--- src/rtl/keypad_entry_sequencer.sv ---
// Keypad entry sequencer: buffers six digits and replays them to a lock controller
// as three digit-pair strobes followed by a judge strobe.
module keypad_entry_sequencer #(
  parameter logic [23:0] TIMEOUT_CYCLES = 24'd5_000_000
) (
  input  logic       clk,
  input  logic       clr_n,
  input  logic       key_valid,
  input  logic [3:0] key_code,
  output logic [3:0] inA,
  output logic [3:0] inB,
  output logic       a0,
  output logic       a1,
  output logic       load_stb,
  output logic [2:0] digit_count,
  output logic       busy,
  output logic       entry_err,
  output logic       timeout
);

  typedef enum logic [2:0] {
    COLLECT = 3'd0,
    EMIT0   = 3'd1,
    EMIT1   = 3'd2,
    EMIT2   = 3'd3,
    JUDGE   = 3'd4
  } state_t;

  localparam logic [3:0] KEY_BACK  = 4'hA;
  localparam logic [3:0] KEY_ENTER = 4'hB;
  localparam logic [3:0] KEY_CLEAR = 4'hC;

  state_t      state_q, state_d;
  logic [2:0]  count_q, count_d;
  logic [23:0] timer_q, timer_d;
  logic [3:0]  slot_q [6];
  logic [3:0]  slot_d [6];
  logic [3:0]  inA_q, inA_d;
  logic [3:0]  inB_q, inB_d;
  logic [1:0]  stage_q, stage_d;
  logic        load_q, load_d;
  logic        busy_q, busy_d;
  logic        err_q, err_d;
  logic        to_q, to_d;
  logic        timeoutHit;

  // Timeout only fires on a quiet cycle with a partial entry; any key wins the tie.
  assign timeoutHit = (state_q == COLLECT) && !key_valid && (count_q != 3'd0) &&
                      (timer_q == TIMEOUT_CYCLES - 24'd1);

  // Outputs are computed for the state being entered, so they appear registered
  // in the same cycle the FSM occupies that state.
  always_comb begin
    state_d = state_q;
    count_d = count_q;
    slot_d  = slot_q;
    inA_d   = inA_q;
    inB_d   = inB_q;
    stage_d = stage_q;
    load_d  = 1'b0;
    busy_d  = 1'b0;
    err_d   = 1'b0;
    to_d    = 1'b0;

    case (state_q)
      COLLECT: begin
        if (key_valid) begin
          if (key_code <= 4'd9) begin
            if (count_q < 3'd6) begin
              slot_d[count_q] = key_code;
              count_d         = count_q + 3'd1;
            end else begin
              err_d = 1'b1;
            end
          end else if (key_code == KEY_BACK) begin
            if (count_q != 3'd0) count_d = count_q - 3'd1;
            else                 err_d   = 1'b1;
          end else if (key_code == KEY_ENTER) begin
            if (count_q == 3'd6) begin
              state_d = EMIT0;
              stage_d = 2'b00;
              inA_d   = slot_q[0];
              inB_d   = slot_q[1];
              load_d  = 1'b1;
              busy_d  = 1'b1;
            end else begin
              err_d = 1'b1;
            end
          end else if (key_code == KEY_CLEAR) begin
            count_d = 3'd0;
          end
        end else if (timeoutHit) begin
          count_d = 3'd0;
          to_d    = 1'b1;
        end
      end
      EMIT0: begin
        state_d = EMIT1;
        stage_d = 2'b01;
        inA_d   = slot_q[2];
        inB_d   = slot_q[3];
        load_d  = 1'b1;
        busy_d  = 1'b1;
      end
      EMIT1: begin
        state_d = EMIT2;
        stage_d = 2'b10;
        inA_d   = slot_q[4];
        inB_d   = slot_q[5];
        load_d  = 1'b1;
        busy_d  = 1'b1;
      end
      EMIT2: begin
        state_d = JUDGE;
        stage_d = 2'b11;
        inA_d   = 4'd0;
        inB_d   = 4'd0;
        load_d  = 1'b1;
        busy_d  = 1'b1;
      end
      JUDGE: begin
        state_d = COLLECT;
        count_d = 3'd0;
      end
      default: begin
        state_d = COLLECT;
        count_d = 3'd0;
      end
    endcase

    if (key_valid || (count_q == 3'd0) || (state_q != COLLECT) || timeoutHit)
      timer_d = 24'd0;
    else
      timer_d = timer_q + 24'd1;
  end

  always_ff @(posedge clk or negedge clr_n) begin
    if (!clr_n) begin
      state_q <= COLLECT;
      count_q <= 3'd0;
      timer_q <= 24'd0;
      for (int i = 0; i < 6; i++) slot_q[i] <= 4'd0;
      inA_q   <= 4'd0;
      inB_q   <= 4'd0;
      stage_q <= 2'b00;
      load_q  <= 1'b0;
      busy_q  <= 1'b0;
      err_q   <= 1'b0;
      to_q    <= 1'b0;
    end else begin
      state_q <= state_d;
      count_q <= count_d;
      timer_q <= timer_d;
      for (int i = 0; i < 6; i++) slot_q[i] <= slot_d[i];
      inA_q   <= inA_d;
      inB_q   <= inB_d;
      stage_q <= stage_d;
      load_q  <= load_d;
      busy_q  <= busy_d;
      err_q   <= err_d;
      to_q    <= to_d;
    end
  end

  assign inA         = inA_q;
  assign inB         = inB_q;
  assign a0          = stage_q[0];
  assign a1          = stage_q[1];
  assign load_stb    = load_q;
  assign digit_count = count_q;
  assign busy        = busy_q;
  assign entry_err   = err_q;
  assign timeout     = to_q;

endmodule

--- config.mk ---
export PLATFORM = ihp-sg13g2
export DESIGN_NAME = keypad_entry_sequencer
export DESIGN_NICKNAME = d
export VERILOG_FILES = /design/src/rtl/keypad_entry_sequencer.sv
export SDC_FILE = /design/constraint.sdc
export NUM_CORES = 1
export LEC_CHECK = 0
export ABC_AREA = 1
export BUFFER_PORTS_ARGS = -buffer_cell sg13g2_buf_1
export CAP_MARGIN = 5
export CORE_MARGIN = 20
export CORE_UTILIZATION = 37
export DETAILED_ROUTE_END_ITERATION = 12
export SKIP_CTS_REPAIR_TIMING = 1
export SKIP_LAST_GASP = 1
export SYNTH_ARGS = -nofsm -noshare
export SYNTH_HDL_FRONTEND = slang
export SYNTH_SLANG_ARGS = --single-unit
--- constraint.sdc ---
create_clock -name clk -period 1.7 [get_ports clk]
set_clock_uncertainty 0.2 [all_clocks]
set_input_delay 0.255 -clock clk [delete_from_list [all_inputs] [get_ports clk]]
set_output_delay 0.255 -clock clk [all_outputs]
set_load 0.02 [all_outputs]
==> results of run 1 <==
[layout by cell type, fill, tap and decap left out, drive strengths merged]
| cell type | instances |
|---|---|
| nor2b | 3 |
| nor3 | 28 |
| nand3 | 11 |
| dlygate4sd3 | 1 |
| xnor2 | 1 |
| a21oi | 9 |
| or2 | 1 |
| nor2 | 42 |
| nand3b | 1 |
| a221oi | 8 |
| a21o | 3 |
| o21ai | 39 |
| a22oi | 1 |
| nor4 | 7 |
| buf | 106 |
| dfrbpq | 67 |
| inv | 54 |
| nand2 | 56 |
| nand2b | 1 |
| and2 | 9 |
| nand4 | 10 |
[sequential cells by signal, indices dropped and copies added (netlist names)]
register / count
slot_q: 24
timer_q: 24
inA: 4
inB: 4
digit_count: 3
state_q: 3
stage_q: 2
busy: 1
entry_err: 1
timeout: 1
[layer usage]
metal   global-route usage, %  vias to the layer above  wire length [µm]
Metal1                      -                     1446                 -
Metal2                   12.6                     1241              5220
Metal3                   9.34                       44              4810
Metal4                      0                        0               214
Metal5                      0                        -                 0
[layout make-up]
| type | instances | area, µm² |
|---|---|---|
| clock buffer | 17 | 392 |
| clock inverter | 13 | 70.8 |
| fill | 866 | 7560 |
| inverter | 41 | 227 |
| multi-input combinational | 230 | 2060 |
| sequential | 67 | 3290 |
| timing repair buffer | 90 | 748 |
[per-stage QoR]
step	hold WS (ns)	instance area (µm²)	power (µW)	setup slack [ns]	TNS, ns
2_1_floorplan	0.0577	5600	3470	0.117	0
3_3_place_gp	0.0650	6110	3900	0.0625	0
3_5_place_dp	0.0740	6110	3920	-0.0495	-0.132
4_1_cts	-0.0256	6570	5110	-0.0552	-0.164
5_1_grt	0.0468	6780	5350	-0.147	-1.05
6_report	0.0566	6780	5080	-0.0410	-0.133
[worst paths after layout]
path                       depth (start not counted)                      to  slack (ns)            startpoint
max in group asynchronous                          4  state_q[0]$_DFFE_PN0P_        0.51                 clr_n
setup reg to reg                                  13   timer_q[13]$_DFF_PN0_       -0.04  timer_q[1]$_DFF_PN0_
min in group asynchronous                          2   slot_q[0]$_DFFE_PN0P_        0.35                 clr_n
setup / recovery                                  13   timer_q[13]$_DFF_PN0_       -0.04  timer_q[1]$_DFF_PN0_
hold reg to reg                                    2      inA[3]$_DFFE_PN0P_        0.09    inA[3]$_DFFE_PN0P_
hold / removal                                     5       timeout$_DFF_PN0_        0.06             key_valid
[worst max-delay path: stages, from the launching register on]
cell	delay, ns
dfrbpq_2	0.19
nand2_2	0.07
nor3_2	0.10
nand4_1	0.15
buf_4	0.12
nor3_2	0.11
nand4_1	0.23
buf_1	0.13
buf_1	0.07
buf_1	0.07
buf_1	0.06
buf_1	0.06
nand2_1	0.04
a21oi_1	0.03
[report_power, final]
part	internal, µW	switching [µW]	total, µW
Clock	732	449	1180
Sequential	2710	132	2840
Combinational	402	656	1060
Total	3840	1240	5080
[kinds of logic after synthesis]
| group | Yosys count |
|---|---|
| and+or+nand+nor | 169 |
| DFF | 67 |
| AOI/OAI and AO/OA | 60 |
| buffers and inverters | 48 |
| xor gates and xnor gates | 1 |
==> reports/results.tsv, run 1 <==
metric	value	unit
antenna violations before repair	0	
initial core utilization	39.1	%
main combinational cell family by area after synthesis	simple AND/OR/NAND/NOR gates	
die area	26600	µm²
post-route ant nets	0	
unrepaired setup endpoints after global routing	true	
Non-Filler Instances	458	
Post-Syn Instances	345	
Synth cell types	25	
crit share post-route	102	%
flops & latches, synth	67	
sequential fraction of the synthesis area	58.6	%
Data arrival, critical path	1.76	ns
Worst EP required	1.72	ns
first-pass GRT wire length	16000	µm
Residual DRC	0	
gr usage total	5.40	%
Worst-Skew Late Latency	0.34	ns
Max Cap Viol	0	
dpl cells	405	
max frequency	0.574	GHz
most numerous cell in the Yosys netlist	dfrbpq_1	
vias	2731	
nets@finish	454	
Layout Utilization	47.3	%
largest net degree at the start of global routing	17	
post-synthesis net count	352	
ys flop type	dfrbpq_1	
FP Rows	31	
root buffer cell	buf_4	
CTS Buf Count	17	
layout cell share with drive strength beyond 1	8.08	%
via density per instance	5.96	
max-fanout violation count	1	
setup ws final	-0.0410	ns
tapcell count	0	
Commonest cells post-synth	67 x dfrbpq_1, 55 x nand2_1, 42 x nor2_1	
P_leak	0.500	µW
fin. max-slew vios	0	
die width	163	µm
post-layout min period	1.74	ns
compound-gate portion of the synthesized area	10.7	%
XOR/XNOR share of the synthesized area	0.259	%
Top Ports	24	
number of global-route vias before repair	2744	
HP Class	in2reg	
Slew Limit Headroom	87.0	%
ANT cells	0	
die extent in y	163	µm
Crit Path Class	reg2reg	
Placer Congestion	0.477	
CTS tree	done	
post-DP HPWL	7390	µm
Finish-stage setup viols	7	
Core ar.	14300	µm²
grt total ovfl	0	
Final Hold Vio Count	0	
drt total wl	10200	µm
mux cell area share after synthesis	0	%
largest area contributor in the netlist	dfrbpq_1	
TritonCTS Sinks	67	
pwr/cell area	749	nW/µm²
Max clock buf depth	2	
failing checks	max-fanout violations, negative setup slack	
Syn. warnings	1	
Worst-Margin Slew	0.327	ns
Syn Area/Cell	16.2	µm²
area grow syn2layout	21.1	%
Port Buf Inserts	23	
Worst Setup End Kind	flop	
clock-pin slew on the worst setup and hold paths	0.03	ns
Yosys top cell area share	58.6	%
CP max FO	3	
synthesized area	5600	µm²
1st-pass router iterations	4	
Peak VDD IR	18200	µV
status	finished, violations left	
initial drt markers	132	
top post-synthesis cells by area	dfrbpq_1 59%, nand2_1 7.1%, o21ai_1 6.3%	
CP startpoint kind	flop	
drt wl/cell	22.4	µm
depth of the CTS H-tree	4	
simple-gate share of the synthesized area	25.5	%
No activity file was read; power rests on OpenSTA's default activity.
==> run 2, diff against run 1 <==
--- a/config.mk
+++ b/config.mk
@@ -11,6 +11,7 @@
 export CORE_MARGIN = 20
 export CORE_UTILIZATION = 37
 export DETAILED_ROUTE_END_ITERATION = 12
+export SETUP_SLACK_MARGIN = 0.02
 export SKIP_CTS_REPAIR_TIMING = 1
 export SKIP_LAST_GASP = 1
 export SYNTH_ARGS = -nofsm -noshare
==> run 2 against run 1 <==
  * The run still ends with max-fanout violations, negative setup slack unresolved
  * Worst hold slack gained 0.0034 ns
  * Via count fell by 0.18%
  * Total power about the same
  * Sequential power about the same
  * Fmax shrank 0.53%
  * Count of clock-buffer cells in the layout did not move
  * Flip-flop and latch count did not move
  * First-iteration DRC count is 1.5% lower
  * Sequential share of layout area barely moved
  * Utilization about the same
  * Combinational power about the same
  * Clock power about the same
  * Critical path type unchanged
  * Critical endpoint is now timer_q[22]$_DFF_PN0_
==> reports/results.tsv, run 2 (synthesis gave the netlist of run 1 again) <==
metric	value	unit	change
area grow syn2layout	21.2	%	about the same
Worst EP required	1.71	ns	about the same
1st-pass router iterations	4		unchanged
Max Cap Viol	0		unchanged
Seq. cell area	3290	µm²	unchanged
ANT cells	0		unchanged
crit share post-route	103	%	+0.54 points
multi-input combinational cell area	2060	µm²	+0.26%
Data arrival, critical path	1.76	ns	about the same
Peak VDD IR	18300	µV	+0.50%
status	finished, violations left		
Final Hold Vio Count	0		unchanged
largest net degree at the start of global routing	17		unchanged
depth of the CTS H-tree	4		unchanged
drt total wl	10300	µm	+0.20%
WL Metal2	5160	µm	-1.0%
first-pass GRT wire length	16000	µm	unchanged
placed standard-cell area	6110	µm²	unchanged
nets@finish	454		unchanged
post-DP HPWL	7390	µm	unchanged
clock-pin slew on the worst setup and hold paths	0.03	ns	about the same
commonest non-fill, non-tap cell in the layout	buf_1		
dpl cells	405		unchanged
Worst Hold Launch	key_valid		
HP Class	in2reg		
pwr/cell area	748	nW/µm²	about the same
initial drt markers	130		-1.5%
top flop regs	slot_q x24, timer_q x24		
Crit path buffers/inverters	2		-4
via density per instance	5.95		-0.18%
Port Buf Inserts	23		unchanged
root buffer cell	buf_4		
Critical Path Start	timer_q[1]$_DFF_PN0_		
die area	26600	µm²	unchanged
Residual DRC	0		unchanged
P_leak	0.500	µW	about the same
vias	2726		-0.18%
Worst-Margin Slew	0.331	ns	+0.00439 ns
CP peak stage delay	0.19	ns	-0.04 ns
Metal4 Use GR	0	%	unchanged
layout cell share with drive strength beyond 1	8.30	%	+0.22 points
commonest cells after routing, fill and taps aside	80 x buf_1, 65 x dfrbpq_1, 55 x nand2_1		
Layout Utilization	47.3	%	about the same
initial core utilization	39.1	%	unchanged
antenna violations before repair	0		unchanged
most crowded layer after global routing	Metal2		
grt total ovfl	0		unchanged
fin area	6790	µm²	about the same
fin. max-slew vios	0		unchanged
TritonCTS Sinks	67		unchanged
Fillers	865		-0.12%
Slew Limit Headroom	86.8	%	-0.18 points
post-layout min period	1.75	ns	+0.00926 ns
Max clock buf depth	2		unchanged
Finish-stage setup viols	7		unchanged
grt Metal2 use	12.6	%	unchanged
post-route ant nets	0		unchanged
Worst Setup End Kind	flop		
max frequency	0.571	GHz	-0.53%
tapcell count	0		unchanged
failing checks	max-fanout violations, negative setup slack		
Top Ports	24		unchanged
Non-Filler Instances	458		unchanged
CP Cell Sequence	nand2_2, nor3_2, nand4_1, buf_4, nor3_2, nand3_1, nor3_2, nand3_1, buf_4, nor3_1, nor2b_1, nor2_1		
grt Metal3 use	9.34	%	unchanged
Crit-path slowest cell	dfrbpq_2		
max-fanout violation count	1		unchanged
setup ws final	-0.0502	ns	-0.00926 ns
CTS tree	done		
Worst path most repeated cell	nor3_2		
Core ar.	14300	µm²	unchanged
FP Rows	31		unchanged
die width	163	µm	unchanged
Placer Congestion	0.477		unchanged
routed length on Metal3	4800	µm	-0.35%
drt wl/cell	22.4	µm	+0.20%
gr usage total	5.40	%	unchanged
die extent in y	163	µm	unchanged
Worst R2R Start	timer_q[1]$_DFF_PN0_		
CP max FO	4		+1
CP startpoint kind	flop		
Crit Path Class	reg2reg		
Worst-Skew Late Latency	0.33	ns	about the same
critical path's top delay family	simple AND/OR/NAND/NOR gates		
Setup TNS Final	-0.187	ns	-0.0540 ns
CTS Buf Count	17		unchanged
wire length on Metal4	306	µm	+43%
number of global-route vias before repair	2744		unchanged
unrepaired setup endpoints after global routing	true		
[run 2: changes by cell type in the layout (fill, tap and decap cells not counted)]
cell	change
a21oi_1	-1
a21oi_2	+1
[run 2: path summary, 6_finish.rpt]
kind / end / slack, ns / cells past startpoint
setup / recovery: timer_q[22]$_DFF_PN0_ / -0.05 / 12
hold / removal: timeout$_DFF_PN0_ / 0.06 / 5
setup reg to reg: timer_q[22]$_DFF_PN0_ / -0.05 / 12
hold reg to reg: inA[3]$_DFFE_PN0P_ / 0.09 / 2
max in group asynchronous: stage_q[0]$_DFFE_PN0P_ / 0.50 / 4
min in group asynchronous: slot_q[0]$_DFFE_PN0P_ / 0.35 / 2
[run 2: area by class of cell]
type / count / area share, %
multi-input cells: 230 / 30.4
clock buffers: 17 / 5.77
repair buffers: 90 / 11.0
inverters: 41 / 3.34
flip-flops and latches: 67 / 48.4
clock inverters: 13 / 1.04
[run 2: power breakdown]
group          total, µW  internal [µW]  switching, µW
clock               1180            731            447
combinational       1060            402            657
sequential          2840           2710            132
[run 2: stage by stage]
step | worst slack [ns] | hold WS (ns) | power (µW)
3_5_place_dp | -0.0495 | 0.0740 | 3920
2_1_floorplan | 0.117 | 0.0577 | 3470
6_report | -0.0502 | 0.0600 | 5080
3_3_place_gp | 0.0625 | 0.0650 | 3900
5_1_grt | -0.165 | 0.0468 | 5350
4_1_cts | -0.0552 | -0.0256 | 5110
[run 2: worst min-delay path, cell delays in order]
cell	delay (ns)
buf_1	0.08
nor4_1	0.06
nand4_1	0.05
nor4_2	0.04
buf_1	0.07
[run 2: per-layer routing]
metal   vias up  share of wire, %
Metal5        -                 0
Metal3       48                47
Metal1     1446                 -
Metal2     1232                50
Metal4        0               3.0
==> run 3, diff against run 2 <==
--- a/config.mk
+++ b/config.mk
@@ -5,12 +5,13 @@
 export SDC_FILE = /design/constraint.sdc
 export NUM_CORES = 1
 export LEC_CHECK = 0
-export ABC_AREA = 1
+export ABC_AREA = 0
 export BUFFER_PORTS_ARGS = -buffer_cell sg13g2_buf_1
 export CAP_MARGIN = 5
 export CORE_MARGIN = 20
 export CORE_UTILIZATION = 37
 export DETAILED_ROUTE_END_ITERATION = 12
+export GPL_TIMING_DRIVEN = 1
 export SETUP_SLACK_MARGIN = 0.02
 export SKIP_CTS_REPAIR_TIMING = 1
 export SKIP_LAST_GASP = 1
==> run 3 against run 2 <==
  * The run ends with max-fanout violations unresolved
  * Critical path depth is 6 lower
  * Synthesized area increased by 3.9%
  * Count of clock-buffer cells in the layout stayed put
  * Worst hold slack worse by 0.036 ns
  * Global-route usage shrank 0.52 points
  * Total power rose by 2.6%
  * Worst setup slack better by 0.15 ns
  * Largest cell class unchanged
  * Highest routed layer is now Metal5
==> reports/results.tsv, run 3 <==
metric	value	unit	change
status	finished, violations left		
failing checks	max-fanout violations		
Synth cell types	28		+12%
ys flop type	dfrbpq_1		
R2R Setup Slk	0.10	ns	+0.15 ns
post-DP HPWL	6960	µm	-5.8%
die width	165	µm	+1.5%
Post-Syn Instances	309		-10%
critical path's top delay family	simple AND/OR/NAND/NOR gates		
P_leak	0.554	µW	+11%
number of global-route vias before repair	2480		-9.6%
Crit Path Class	reg2reg		
Worst path most repeated cell	o21ai_1		
flops & latches, synth	67		unchanged
most numerous cell in the Yosys netlist	dfrbpq_1		
die area	27400	µm²	+2.9%
via density per instance	6.02		+1.1%
nets@finish	390		-14%
XOR/XNOR share of the synthesized area	5.74	%	+5.5 points
Crit-path slowest cell	nor4_1		
depth of the CTS H-tree	4		unchanged
FP Rows	32		+3.2%
Residual DRC	0		unchanged
compound-gate portion of the synthesized area	6.29	%	-4.4 points
Peak VDD IR	17900	µV	-2.1%
Worst R2R Start	timer_q[0]$_DFF_PN0_		
commonest non-fill, non-tap cell in the layout	dfrbpq_1		
die extent in y	165	µm	+1.5%
grt total ovfl	0		unchanged
Data arrival, critical path	1.61	ns	-0.15 ns
sequential fraction of the synthesis area	56.4	%	-2.2 points
largest area contributor in the netlist	dfrbpq_1		
Top Ports	24		unchanged
Slew Limit Headroom	86.5	%	-0.32 points
fin. max-slew vios	0		unchanged
unrepaired setup endpoints after global routing	false		
commonest cells after routing, fill and taps aside	67 x dfrbpq_1, 57 x buf_1, 55 x nor2_1		
Worst EP required	1.71	ns	about the same
CP peak stage delay	0.27	ns	+0.08 ns
CP startpoint kind	flop		
pwr/cell area	774	nW/µm²	+3.4%
Max clock buf depth	2		unchanged
Max Cap Viol	0		unchanged
top flop regs	slot_q x24, timer_q x24		
CTS Buf Count	17		unchanged
Worst-Skew Late Latency	0.33	ns	about the same
main combinational cell family by area after synthesis	simple AND/OR/NAND/NOR gates		
Setup TNS Final	0	ns	+0.187 ns
Critical Path Start	timer_q[0]$_DFF_PN0_		
root buffer cell	buf_4		
post-synthesis net count	316		-10%
Crit path buffers/inverters	0		-2
Placer Congestion	0.459		-3.8%
Tot Pwr	5210	µW	+2.6%
Commonest cells post-synth	67 x dfrbpq_1, 55 x nor2_1, 24 x mux2_1		
gr usage total	4.89	%	-0.52 points
top post-synthesis cells by area	dfrbpq_1 56%, mux2_1 7.5%, nor2_1 6.9%		
initial core utilization	38.5	%	-0.51 points
TritonCTS Sinks	67		unchanged
Worst-Margin Slew	0.339	ns	+0.00812 ns
post-route ant nets	0		unchanged
HP Class	in2reg		
Syn Area/Cell	18.8	µm²	+16%
CTS tree	done		
max frequency	0.626	GHz	+9.5%
post-layout min period	1.60	ns	-0.152 ns
Worst Hold Launch	key_code[2]		
initial drt markers	74		-43%
Core ar.	15100	µm²	+5.3%
crit share post-route	94.0	%	-9.0 points
ANT cells	0		unchanged
pre-CTS WS	0.0794	ns	+0.129 ns
Finish-stage setup viols	0		-7
first-pass GRT wire length	14800	µm	-7.6%
mux cell area share after synthesis	7.48	%	+7.5 points
setup ws final	0.102	ns	+0.152 ns
drt total wl	9230	µm	-10%
drt wl/cell	23.4	µm	+4.5%
Syn. warnings	1		unchanged
largest net degree at the start of global routing	17		unchanged
tapcell count	0		unchanged
CP Cell Sequence	and4_1, nand3_1, nor4_1, a221oi_1, o21ai_1, o21ai_1		
Port Buf Inserts	23		unchanged
max-fanout violation count	1		unchanged
CP max FO	6		+2
clock-pin slew on the worst setup and hold paths	0.03	ns	about the same
Final Hold Vio Count	0		unchanged
vias	2370		-13%
1st-pass router iterations	4		unchanged
simple-gate share of the synthesized area	21.3	%	-4.2 points
Yosys top cell area share	56.4	%	-2.2 points
layout cell share with drive strength beyond 1	8.12	%	-0.18 points
area grow syn2layout	15.7	%	
Worst Setup End Kind	flop		
antenna violations before repair	0		unchanged
synthesized area	5820	µm²	+3.9%
==> run 3: path summary, 6_finish.rpt <==
check                                                  end  cells after the start
worst max-delay path            digit_count[1]$_DFFE_PN0P_                      6
worst max register to register  digit_count[1]$_DFFE_PN0P_                      6
worst min register to register      slot_q[20]$_DFFE_PN0P_                      2
min in group asynchronous           slot_q[12]$_DFFE_PN0P_                      1
worst min-delay path                 slot_q[2]$_DFFE_PN0P_                      2
max in group asynchronous           state_q[2]$_DFFE_PN0P_                      3
==> run 3: where the power goes <==
group | switching, µW | internal [µW] | total, µW
Sequential | 167 | 2770 | 2940
Clock | 446 | 731 | 1180
Combinational | 622 | 473 | 1100
Total | 1230 | 3980 | 5210
==> run 3: cells by family (layout without fill, tap and decap cells) <==
logic type / after synthesis / after routing
muxes: 24 / 24
buffers and inverters: 22 / 107
xor gates and xnor gates: 23 / 23
and+or+nand+nor: 135 / 135
AOI/OAI and AO/OA: 38 / 38
DFF: 67 / 67
==> run 3: layout make-up <==
type / count / area (µm²)
Timing Repair Buffer: 69 / 572
Clock inverter: 13 / 70.8
Sequential cell: 67 / 3280
Inverter: 8 / 43.5
Multi-Input combinational cell: 220 / 2380
Clock buffer: 17 / 392
Fill cell: 907 / 8360
==> run 3: stage by stage <==
stage / std cells / instance area, µm² / hold slack, ns / utilization [%]
floorplan: 309 / 5820 / 0.0633 / -
finish: 394 / 6740 / 0.0245 / 44.6
detailed placement: 360 / 6210 / 0.0784 / 41.1
global placement: 360 / 6210 / 0.0751 / 41.1
global route: 394 / 6740 / 0.0129 / 44.6
CTS: 390 / 6670 / -0.0397 / 44.2
==> run 3: routing by layer <==
layer   vias up  global-route usage, %  routed length [µm]
Metal1     1289                      -                   -
Metal2     1052                   11.5                4860
Metal3       25                   8.38                4270
Metal5        -                      0                  25
Metal4        4                      0                  67
